**src/rtl/fetch_stage_if.sv**
```systemverilog
// Fetch-stage bundle: program-memory port, redirect/stall control, and the captured segment.
// Latency: none; wiring only.
// Backpressure: 'stall' travels from the downstream side into the fetch stage.
interface fetch_stage_if;
  logic [7:0]  imem_addr;
  logic [15:0] imem_data;
  logic        L_PC;
  logic [7:0]  pc_target;
  logic        stall;
  logic [3:0]  flags_in;
  logic [15:0] segment;
  logic        FL;
  logic [7:0]  PC_in;

  // Fetch stage side: drives the memory address and the captured pipeline register.
  modport master (
    output imem_addr,
    input  imem_data,
    input  L_PC,
    input  pc_target,
    input  stall,
    input  flags_in,
    output segment,
    output FL,
    output PC_in
  );

  // Environment side: program memory, execute-stage control and the downstream register.
  modport slave (
    input  imem_addr,
    output imem_data,
    output L_PC,
    output pc_target,
    output stall,
    output flags_in,
    input  segment,
    input  FL,
    input  PC_in
  );
endinterface

```
**src/rtl/fetch_stage.sv**
```systemverilog
// Instruction fetch: owns the PC, captures imem word + condition flag + PC+1; NOP bubbles follow a redirect.
// Latency: the word at address A is on 'segment' one edge after PC=A; a redirect costs FLUSH_SLOTS bubbles.
// Backpressure: stall freezes every register; a redirect (L_PC) overrides stall. FETCH_PERF_CNT_EN adds perf counters.
module fetch_stage #(
  parameter logic [7:0] RESET_PC    = 8'h00,
  parameter int         FLUSH_SLOTS = 2
) (
  input  logic          clk,
  input  logic          rst,
  fetch_stage_if.master bus
`ifdef FETCH_PERF_CNT_EN
  ,
  output logic [15:0]   fetch_cnt,
  output logic [15:0]   bubble_cnt
`endif
);

  typedef enum logic {RUN, FLUSH} state_t;

  localparam logic [2:0] FLUSH_LOAD = 3'(FLUSH_SLOTS - 1);

  state_t      state_q, state_d;
  logic [2:0]  cnt_q, cnt_d;
  logic [7:0]  pc_q, pc_d;
  logic [15:0] seg_q, seg_d;
  logic        fl_q, fl_d;
  logic [7:0]  pcin_q, pcin_d;
  logic [7:0]  pc_inc;
  logic        cond;
  logic        fetch_edge;
  logic        bubble_edge;

  assign pc_inc = pc_q + 8'd1;
  // Condition select picks one of {P,S,Z,C}; bit 10 inverts the sense.
  assign cond   = bus.flags_in[bus.imem_data[9:8]] ^ bus.imem_data[10];

  assign bus.imem_addr = pc_q;
  assign bus.segment   = seg_q;
  assign bus.FL        = fl_q;
  assign bus.PC_in     = pcin_q;

  // Next-state and next-register values: redirect beats stall beats normal fetch/flush.
  always_comb begin
    state_d     = state_q;
    cnt_d       = cnt_q;
    pc_d        = pc_q;
    seg_d       = seg_q;
    fl_d        = fl_q;
    pcin_d      = pcin_q;
    fetch_edge  = 1'b0;
    bubble_edge = 1'b0;
    if (bus.L_PC) begin
      pc_d        = bus.pc_target;
      seg_d       = 16'h0000;
      fl_d        = 1'b0;
      pcin_d      = 8'h00;
      bubble_edge = 1'b1;
      if (FLUSH_SLOTS > 1) begin
        state_d = FLUSH;
        cnt_d   = FLUSH_LOAD;
      end else begin
        state_d = RUN;
        cnt_d   = 3'd0;
      end
    end else if (!bus.stall) begin
      case (state_q)
        RUN: begin
          seg_d      = bus.imem_data;
          pcin_d     = pc_inc;
          fl_d       = cond;
          pc_d       = pc_inc;
          fetch_edge = 1'b1;
        end
        FLUSH: begin
          seg_d       = 16'h0000;
          fl_d        = 1'b0;
          pcin_d      = 8'h00;
          bubble_edge = 1'b1;
          cnt_d       = cnt_q - 3'd1;
          if (cnt_d == 3'd0) state_d = RUN;
        end
        default: state_d = RUN;
      endcase
    end
  end

  // Pipeline register, PC and flush bookkeeping.
  always_ff @(posedge clk or posedge rst) begin
    if (rst) begin
      state_q <= RUN;
      cnt_q   <= 3'd0;
      pc_q    <= RESET_PC;
      seg_q   <= 16'h0000;
      fl_q    <= 1'b0;
      pcin_q  <= 8'h00;
    end else begin
      state_q <= state_d;
      cnt_q   <= cnt_d;
      pc_q    <= pc_d;
      seg_q   <= seg_d;
      fl_q    <= fl_d;
      pcin_q  <= pcin_d;
    end
  end

`ifdef FETCH_PERF_CNT_EN
  // Saturating counters of real fetches and of emitted bubbles.
  always_ff @(posedge clk or posedge rst) begin
    if (rst) begin
      fetch_cnt  <= 16'h0000;
      bubble_cnt <= 16'h0000;
    end else begin
      if (fetch_edge && fetch_cnt != 16'hFFFF)   fetch_cnt  <= fetch_cnt + 16'd1;
      if (bubble_edge && bubble_cnt != 16'hFFFF) bubble_cnt <= bubble_cnt + 16'd1;
    end
  end
`else
  logic unused_cnt;
  assign unused_cnt = fetch_edge ^ bubble_edge;
`endif

endmodule

```
**src/flat_wrapper.sv**
```systemverilog
// flat-port wrapper written by rule: the top's interface ports become plain ports
module fetch_stage_flat 
#(
  parameter logic [7:0] RESET_PC    = 8'h00,
  parameter int         FLUSH_SLOTS = 2
)
  (clk, rst, bus_imem_addr, bus_imem_data, bus_L_PC, bus_pc_target, bus_stall, bus_flags_in, bus_segment, bus_FL, bus_PC_in);
  fetch_stage_if bus_i ();
  input  logic clk;
  input  logic rst;
  output wire logic [$bits(bus_i.imem_addr)-1:0] bus_imem_addr;
  input wire logic [$bits(bus_i.imem_data)-1:0] bus_imem_data;
  input wire logic [$bits(bus_i.L_PC)-1:0] bus_L_PC;
  input wire logic [$bits(bus_i.pc_target)-1:0] bus_pc_target;
  input wire logic [$bits(bus_i.stall)-1:0] bus_stall;
  input wire logic [$bits(bus_i.flags_in)-1:0] bus_flags_in;
  output wire logic [$bits(bus_i.segment)-1:0] bus_segment;
  output wire logic [$bits(bus_i.FL)-1:0] bus_FL;
  output wire logic [$bits(bus_i.PC_in)-1:0] bus_PC_in;
  assign bus_imem_addr = bus_i.imem_addr;
  assign bus_i.imem_data = bus_imem_data;
  assign bus_i.L_PC = bus_L_PC;
  assign bus_i.pc_target = bus_pc_target;
  assign bus_i.stall = bus_stall;
  assign bus_i.flags_in = bus_flags_in;
  assign bus_segment = bus_i.segment;
  assign bus_FL = bus_i.FL;
  assign bus_PC_in = bus_i.PC_in;
  fetch_stage #(.RESET_PC(RESET_PC), .FLUSH_SLOTS(FLUSH_SLOTS)) u_core (.clk(clk), .rst(rst), .bus(bus_i));
endmodule
```
**config.mk**
```make
export PLATFORM = ihp-sg13g2
export DESIGN_NAME = fetch_stage_flat
export DESIGN_NICKNAME = d
export VERILOG_FILES = /design/src/rtl/fetch_stage_if.sv /design/src/rtl/fetch_stage.sv /design/src/flat_wrapper.sv
export SDC_FILE = /design/constraint.sdc
export NUM_CORES = 1
export LEC_CHECK = 0
export ABC_AREA = 1
export ABC_CLOCK_PERIOD_IN_PS = 880
export BUFFER_PORTS_ARGS = -buffer_cell sg13g2_buf_2
export CORE_UTILIZATION = 45
export DETAILED_ROUTE_END_ITERATION = 6
export GPL_ROUTABILITY_DRIVEN = 0
export PLACE_DENSITY = 0.77
export SLEW_MARGIN = 25
export SYNTH_ARGS = -nofsm -noshare
export SYNTH_HDL_FRONTEND = slang
export SYNTH_SLANG_ARGS = --single-unit
```
**constraint.sdc**
```tcl
create_clock -name clk -period 0.88 [get_ports clk]
set_input_delay 0.044 -clock clk [delete_from_list [all_inputs] [get_ports clk]]
set_output_delay 0.044 -clock clk [all_outputs]
set_load 0.01 [all_outputs]
```
==> flow_summary.json, run 1 <==
{
  "status": "finished, violations left",
  "violations": "negative setup slack",
  "power_mw": 4.24,
  "routed_wl_um": 7110,
  "worstSetupPathType": "reg -> reg",
  "final_common_cell": "buf_2",
  "drv_cap": 0,
  "ant_nets": 0,
  "ir_drop_v": 0.00835,
  "drive_above_1_share_pct": 33.1,
  "num_vias": 1603,
  "r2r_cells": 5,
  "timing.final.ws_setup_ns": -0.00824,
  "clock-root-buffer": "buf_4",
  "fanout_violations": 0,
  "end_kind": "flip-flop",
  "hold_path_class": "in -> reg",
  "cts_made_buffers": 9,
  "die_w_um": 118,
  "synth_top_area_share_pct": 59.2,
  "antenna_found_initial": 0,
  "grt_pass1_vias": 1637,
  "hold_viol": 0,
  "core_area_um2": 6520,
  "cts.sinks": 37,
  "die_area_um2": 13800,
  "cts_max_path_buffers": 2,
  "drc": 0,
  "tns_ns": -0.0110,
  "ys_seq_area_share_pct": 59.2,
  "syn-cell-area_um2": 3060,
  "fin_nets": 335,
  "port_buffers": 64,
  "min_delay_worst_endpoint": "u_core.bus.imem_addr[6]",
  "synth_fp_nets": 220,
  "start_util_pct": 47.0,
  "critPathMaxFanout": 3,
  "final_max_slew_viol_count": 0,
  "htreeDepth": 3,
  "max_slew_margin_pct": 93.0,
  "setup_viol": 2,
  "reg2reg_from": "u_core.bus.imem_addr[1]",
  "grt_overflow_total": 0,
  "via_per_inst": 5.20,
  "min_from": "bus_pc_target[6]",
  "reg2reg_to": "u_core.bus.PC_in[4]",
  "clock_skew_ns": 0.00395,
  "powerDensity_nw_per_um2": 986,
  "synth_area_per_cell_um2": 16.3,
  "grt_usage_pct": 7.21,
  "max_clock_freq_mhz": 1130,
  "ys_warn_count": 1,
  "clock_latency_ns": 0.23,
  "p_leak_nw": 169,
  "synth_cell_types": 25,
  "grt_pass1_wl_um": 10800,
  "area_delta_synth_final_pct": 40.3,
  "wl_per_cell_um": 23.1,
  "required_ns": 0.98,
  "grt_start_max_net_pins": 9,
  "min_period_over_period_pct": 101,
  "die_h_um": 118,
  "ios": 65,
  "cts_tree": "done",
  "drtIter0Drc": 65,
  "hold_path_depth": 3,
  "diodes": 0,
  "fill_cells": 324,
  "ys_top_cells_by_area": "dfrbpq_1 (59%), nand2_1 (8.5%), o21ai_1 (8.3%), inv_1 (6.7%), nand3_1 (3.0%)",
  "dp_hpwl_um": 5170,
  "min_period_ns": 0.888,
  "r2r_slack_ns": -0.008,
  "clk_pin_slew_worst_paths_ns": 0.04,
  "nWellTaps": 0,
  "mostFrequentLayoutCells": "buf_2 (70), inv_1 (38), nand2_1 (35)",
  "postSynthCellCount": 188,
  "ys_ff_latch": 37,
  "worstMarginPinSlew_ns": 0.174,
  "firstDrtPassIters": 4,
  "rsz0062_at_grt": "yes",
  "crit_arrival_ns": 0.98,
  "start_kind": "flip-flop",
  "fp-row-count": 21,
  "yosys.area.top_type": "dfrbpq_1"
}
cells in the mapped netlist:
library cell,n
nand4_1,4
nor4_1,2
a221oi_1,1
or2_2,1
nand3b_1,1
nor3_1,2
nor2b_1,1
nand3_1,10
nand2_1,36
inv_1,38
o21ai_1,28
buf_1,1
a22oi_1,4
buf_4,1
inv_2,1
nand2b_2,1
nor2_2,4
a21oi_2,1
a21oi_1,6
a21o_1,1
dfrbpq_1,37
nor3_2,1
inv_4,1
buf_8,2
nor2_1,3
how the worst max path moves through the flow:
stage	start	endpoint	slack, ns	cells after the start
2_1_floorplan	u_core.bus.imem_addr[0]	u_core.bus.PC_in[7]	-0.01	6
3_3_place_gp	u_core.bus.imem_addr[2]	u_core.bus.imem_addr[7]	0.03	6
3_5_place_dp	u_core.bus.imem_addr[2]	u_core.bus.PC_in[7]	-0.01	6
4_1_cts	u_core.bus.imem_addr[1]	u_core.bus.PC_in[7]	0.009	6
5_1_grt	u_core.bus.imem_addr[1]	u_core.bus.imem_addr[7]	-0.1	6
6_report	u_core.bus.imem_addr[1]	u_core.bus.PC_in[4]	-0.008	5
sequential cells by signal (all words and copies together), names as in the netlist:
register / flops
u_core.bus.imem_addr: 8
u_core.bus.segment: 16
u_core.cnt_q: 3
u_core.bus.FL: 1
u_core.state_q: 1
u_core.bus.PC_in: 8
logic make-up after synthesis:
| kind of cell | after synthesis | synth area share, % |
|---|---|---|
| simple gates | 66 | 18.4 |
| flops | 37 | 59.2 |
| compound gates | 41 | 12.8 |
| buf+inv | 44 | 9.59 |
critical path, stage by stage (launching register included):
cell and delay (ns):
dfrbpq_2 0.20, nand3_1 0.11, buf_1 0.12, o21ai_1 0.09, nand4_1 0.16, o21ai_1 0.07
area by class of cell:
| class | count | area (µm²) | area share, % |
|---|---|---|---|
| Inverter | 40 | 238 | 5.53 |
| Clock inverter | 3 | 16.3 | 0.380 |
| Sequential cell | 37 | 1820 | 42.3 |
| Multi-Input combinational cell | 107 | 980 | 22.8 |
| Clock buffer | 13 | 160 | 3.71 |
| Timing Repair Buffer | 108 | 1090 | 25.3 |
through the flow:
| step | hold slack (ns) | worst slack, ns | cells | area (µm²) | utilization, % |
|---|---|---|---|---|---|
| 3_5_place_dp | 0.213 | -0.0130 | 272 | 3800 | 58.4 |
| 5_1_grt | 0.0239 | -0.0976 | 308 | 4300 | 66.0 |
| 2_1_floorplan | 0.143 | -0.0105 | 188 | 3070 | - |
| 4_1_cts | 0.00237 | 0.00892 | 299 | 4170 | 64.0 |
| 3_3_place_gp | 0.208 | 0.0267 | 272 | 3800 | 58.4 |
| 6_report | 0.0260 | -0.00824 | 308 | 4300 | 66.0 |
layer usage:
layer / global-route usage, % / up-vias / routed length [µm]
Metal5: 0 / - / 0
Metal4: 0 / 0 / 137
Metal3: 9.94 / 33 / 2820
Metal2: 20.3 / 697 / 4150
Metal1: - / 873 / -
timing repair:
action	in CTS	in global routing
setup buffers	0	5
gates resized for setup	2	6
pin swaps	1	4
endpoints found under the setup margin	7	21
endpoints found under the hold margin	11	4
hold buffers	11	4
where the power goes:
group          switching [mW]  internal [mW]
logic                   0.382          0.342
clock network           0.403          0.436
registers               0.100           2.58
Note: power is estimated with default switching activity, not from simulation.
==> run 2, diff against run 1 <==
--- a/config.mk
+++ b/config.mk
@@ -11,7 +11,9 @@
 export CORE_UTILIZATION = 45
 export DETAILED_ROUTE_END_ITERATION = 6
 export GPL_ROUTABILITY_DRIVEN = 0
+export GPL_TIMING_DRIVEN = 0
 export PLACE_DENSITY = 0.77
+export RECOVER_POWER = 25
 export SLEW_MARGIN = 25
 export SYNTH_ARGS = -nofsm -noshare
 export SYNTH_HDL_FRONTEND = slang
==> flow_summary.json, run 2 (synthesis results as in run 1) <==
{
  "start_kind": "flip-flop",
  "tns_ns": -0.295,
  "core_area_um2": 6520,
  "wl_per_cell_um": 24.0,
  "drc": 0,
  "required_ns": 0.98,
  "final_max_slew_viol_count": 0,
  "cts.sinks": 37,
  "reg2reg_to": "u_core.bus.PC_in[5]",
  "drv_cap": 0,
  "min_delay_worst_endpoint": "u_core.bus.imem_addr[3]",
  "max_stage_delay_ns": 0.21,
  "routed_wl_um": 7390,
  "min_from": "bus_pc_target[3]",
  "die_h_um": 118,
  "cts_max_path_buffers": 2,
  "p_leak_nw": 167,
  "ant_nets": 0,
  "cts_tree": "done",
  "setup_viol": 7,
  "hold_viol": 0,
  "grt_overflow_total": 0,
  "nWellTaps": 0,
  "ir_drop_v": 0.0106,
  "via_per_inst": 5.37,
  "fanout_violations": 0,
  "start_util_pct": 47.0,
  "path_cells": "nand3_1 > nor3_2 > buf_1 > inv_2 > nand2_2 > nand4_1 > o21ai_1",
  "port_buffers": 63,
  "r2r_cells": 7,
  "fin_nets": 335,
  "final_common_cell": "buf_2",
  "min_period_ns": 0.961,
  "diodes": 0,
  "layout.cells.non_filler": 308,
  "timing.final.ws_setup_ns": -0.0811,
  "clock_latency_ns": 0.23,
  "clk_pin_slew_worst_paths_ns": 0.05,
  "max_slew_margin_pct": 90.5,
  "violations": "negative setup slack",
  "cts_made_buffers": 9,
  "powerDensity_nw_per_um2": 976,
  "rsz0062_at_grt": "yes",
  "die_area_um2": 13800,
  "pre_cts_ws_ns": -0.482,
  "end_kind": "flip-flop",
  "area_delta_synth_final_pct": 41.9,
  "hold_path_depth": 3,
  "status": "finished, violations left",
  "critPathMaxFanout": 4,
  "mostFrequentLayoutCells": "buf_2 (57), inv_1 (37), buf_1 (33)",
  "grt_usage_pct": 7.48,
  "grt_pass1_vias": 1664,
  "htreeDepth": 3,
  "dp_cells": 263,
  "clock_skew_ns": 0.00798,
  "clock-root-buffer": "buf_4",
  "r2r_slack_ns": -0.08,
  "min_period_over_period_pct": 109,
  "die_w_um": 118,
  "slowest_stage": "dfrbpq_2",
  "max_clock_freq_mhz": 1040,
  "drtIter0Drc": 118,
  "reg2reg_from": "u_core.bus.imem_addr[0]",
  "grt_start_max_net_pins": 9,
  "antenna_found_initial": 0,
  "grt_pass1_wl_um": 11200,
  "crit_arrival_ns": 1.06,
  "hold_path_class": "in -> reg",
  "ios": 65,
  "largest_register_ffs": 16,
  "fp-row-count": 21,
  "worstMarginPinSlew_ns": 0.239,
  "dp_hpwl_um": 5250,
  "firstDrtPassIters": 4,
  "worstSetupPathType": "reg -> reg",
  "power_mw": 4.24,
  "num_vias": 1655,
  "drive_above_1_share_pct": 33.1
}
## run 2: changes by cell type in the layout (fill, tap and decap cells not counted), sizes merged
cell,delta
buf,+1
dlygate4sd3,-1
## run 2: cell type report
type	count	area [µm²]
repair buffers	104	1050
clock buffers	13	160
clock inverters	3	16.3
fillers	319	2170
inverters	40	240
plain buffers	4	68.9
flip-flops and latches	37	1820
multi-input cells	107	994
## run 2: through the flow
| stage | cell area (µm²) | hold WS [ns] | utilization [%] |
|---|---|---|---|
| after global placement | 3640 | 0.210 | 55.9 |
| final | 4350 | 0.0120 | 66.8 |
| after global routing | 4350 | 0.00401 | 66.8 |
| after floorplan | 3070 | 0.143 | - |
| after CTS | 4210 | 0.00234 | 64.6 |
| after detailed placement | 3730 | 0.214 | 57.3 |
## run 2: worst max path at each step
stage                                  startpoint                     to
after global placement    u_core.bus.imem_addr[0]    u_core.bus.PC_in[7]
after detailed placement                 bus_L_PC  u_core.bus.segment[1]
after global routing      u_core.bus.imem_addr[0]    u_core.bus.PC_in[7]
after CTS                 u_core.bus.imem_addr[0]    u_core.bus.PC_in[7]
final                     u_core.bus.imem_addr[0]    u_core.bus.PC_in[5]
after floorplan           u_core.bus.imem_addr[0]    u_core.bus.PC_in[7]
## run 2: report_power, final
group	switching (mW)	internal, mW
Combinational	0.379	0.337
Sequential	0.104	2.58
Clock	0.409	0.436
Total	0.892	3.35
## run 2: per-layer routing
| layer | vias to the layer above | GRT usage (%) | wire length (µm) |
|---|---|---|---|
| Metal3 | 48 | 10.5 | 3010 |
| Metal2 | 735 | 20.8 | 4140 |
| Metal1 | 868 | - | - |
| Metal5 | - | 0 | 6 |
| Metal4 | 4 | 0 | 241 |
## run 2: critical path, delay by kind of cell, from the launching register on
kind | cells | cell delay [ns]
and+or+nand+nor | 4 | 0.42
DFF | 1 | 0.21
buffers and inverters | 2 | 0.15
AOI/OAI and AO/OA | 1 | 0.07
## run 2: timing repair
item / 4_1_cts / 5_1_grt
endpoints found under the hold margin: 13 / 1
setup endpoints to repair: 21 / 27
hold buffers: 13 / 1
pin swaps: 5 / 7
gates resized for setup: 12 / 15
setup buffers: 7 / 10
==> run 3, diff against run 2 <==
--- a/config.mk
+++ b/config.mk
@@ -8,11 +8,12 @@
 export ABC_AREA = 1
 export ABC_CLOCK_PERIOD_IN_PS = 880
 export BUFFER_PORTS_ARGS = -buffer_cell sg13g2_buf_2
-export CORE_UTILIZATION = 45
+export CORE_UTILIZATION = 47
+export CTS_BUF_LIST = sg13g2_buf_4
 export DETAILED_ROUTE_END_ITERATION = 6
 export GPL_ROUTABILITY_DRIVEN = 0
 export GPL_TIMING_DRIVEN = 0
-export PLACE_DENSITY = 0.77
+export PLACE_DENSITY = 0.8
 export RECOVER_POWER = 25
 export SLEW_MARGIN = 25
 export SYNTH_ARGS = -nofsm -noshare
==> flow_summary.json, run 3 (synthesis results as in run 1) <==
{
  "seqPwrFrac_pct": 63.8,
  "start_util_pct": 50.6,
  "grt_pass1_wl_um": 11400,
  "rsz0062_at_grt": "yes",
  "switchingPower_uw": 897,
  "pwr-share-comb_pct": 16.9,
  "ir_drop_v": 0.00872,
  "dp_hpwl_um": 5300,
  "status": "finished, violations left",
  "clock_latency_ns": 0.22,
  "ios": 65,
  "largest_register_ffs": 16,
  "p_int_mw": 3.30,
  "fp-row-count": 20,
  "drtIter0Drc": 135,
  "slowest_stage": "dfrbpq_2",
  "area_delta_synth_final_pct": 39.4,
  "start_kind": "flip-flop",
  "clk_pin_slew_worst_paths_ns": 0.04,
  "core_area_um2": 6060,
  "grt_overflow_total": 0,
  "cp_common_cell": "nand3_1",
  "hold_viol": 0,
  "power_mw": 4.20,
  "wl_metal2_um": 4410,
  "required_ns": 0.98,
  "max_clock_freq_mhz": 1070,
  "cts.sinks": 37,
  "pre_cts_ws_ns": -0.576,
  "holdWs_ns": 0.0173,
  "grt_usage_pct": 7.74,
  "p_leak_nw": 141,
  "switching_share_pct": 21.3,
  "routed_wl_um": 7620,
  "final_common_cell": "buf_2",
  "end_kind": "flip-flop",
  "num_vias": 1699,
  "final_max_slew_viol_count": 0,
  "timing.final.ws_setup_ns": -0.0583,
  "powerDensity_nw_per_um2": 984,
  "path_cells": "nand3_1 > nor3_2 > nand3_1 > nand2b_2 > nand3_1 > nand2_1",
  "clock-root-buffer": "buf_4",
  "cts_made_buffers": 9,
  "critPathMaxFanout": 4,
  "htreeDepth": 3,
  "port_buffers": 63,
  "violations": "negative setup slack",
  "fin_nets": 333,
  "die_w_um": 116,
  "dr_wl_metal3_um": 2980,
  "cts_tree": "done",
  "drive_above_1_share_pct": 30.5,
  "ant_nets": 0,
  "die_area_um2": 13400,
  "die_h_um": 116,
  "min_period_ns": 0.938,
  "drv_cap": 0,
  "hold_path_class": "in -> reg",
  "min_period_over_period_pct": 107,
  "fanout_violations": 0,
  "r2r_slack_ns": -0.06,
  "grt_pass1_vias": 1724,
  "worstSetupPathType": "reg -> reg",
  "cts_max_path_buffers": 2,
  "wl_per_cell_um": 25.0,
  "critPathBufInv": 0,
  "drc": 0,
  "diodes": 0,
  "wl_metal4_um": 228,
  "antenna_found_initial": 0,
  "firstDrtPassIters": 4,
  "clock_skew_ns": 0.00684,
  "crit_arrival_ns": 1.04,
  "p_clk_share_pct": 19.3,
  "mostFrequentLayoutCells": "buf_2 (57), inv_1 (41), nand2_1 (35)",
  "via_per_inst": 5.57,
  "worstMarginPinSlew_ns": 0.222,
  "nWellTaps": 0,
  "tns_ns": -0.202,
  "grt_start_max_net_pins": 9,
  "max_slew_margin_pct": 91.2,
  "max_stage_delay_ns": 0.21,
  "setup_viol": 5,
  "crit_family": "simple AND/OR/NAND/NOR gates"
}
[run 3: changes by cell type in the layout (fill, tap and decap cells not counted), moves of 2 or more]
cell	change
nand2_2	-7
buf_1	-3
nand2_1	+7
inv_1	+4
dlygate4sd3_1	-2
[run 3: power by group through the flow]
stage	registers [mW]	logic, mW	clock network, mW
finish	2.68	0.710	0.809
global route	2.70	0.788	0.892
CTS	2.67	0.680	0.812
detailed placement	2.70	0.597	0
global placement	2.70	0.565	0
floorplan	2.72	0.292	0
[run 3: routing by layer]
layer / GRT usage, % / share of wire [%] / vias to the layer above
Metal1: - / - / 868
Metal2: 21.3 / 58 / 788
Metal3: 11.1 / 39 / 43
Metal4: 0 / 3.0 / 0
Metal5: 0 / 0 / -
[run 3: area by class of cell]
type / count / area (µm²)
Multi-Input combinational cell: 107 / 980
Sequential cell: 37 / 1820
Timing Repair Buffer: 102 / 1010
Inverter: 40 / 230
Fill cell: 294 / 1790
Buffer: 4 / 68.9
Clock inverter: 6 / 32.7
Clock buffer: 9 / 131
[run 3: worst min-delay path, delay by kind of cell]
kind,cells,cell delay [ns]
buffers and inverters,1,0.06
AOI/OAI and AO/OA,1,0.06
and+or+nand+nor,1,0.04
[run 3: path summary, 6_finish.rpt]
path / depth (start not counted) / startpoint / end
setup / recovery: 6 / u_core.bus.imem_addr[0] / u_core.bus.imem_addr[7]
hold / removal: 3 / bus_imem_data[14] / u_core.bus.segment[14]
setup reg to reg: 6 / u_core.bus.imem_addr[0] / u_core.bus.imem_addr[7]
hold reg to reg: 2 / u_core.bus.segment[8] / u_core.bus.segment[8]
max in group asynchronous: 5 / rst / u_core.bus.imem_addr[2]
min in group asynchronous: 3 / rst / u_core.bus.segment[12]
[run 3: through the flow]
stage	std cells	utilization [%]	instance area [µm²]
final	305	70.5	4270
after global routing	305	70.5	4270
after CTS	298	69.1	4190
after detailed placement	263	61.6	3730
after global placement	251	60.1	3640
after floorplan	188	-	3070
[run 3: repair_timing]
action	CTS	global route
setup buffers	9	7
endpoints found under the setup margin	30	27
gates resized for setup	11	10
hold buffers	11	1
pin swaps	5	6
endpoints found under the hold margin	11	1
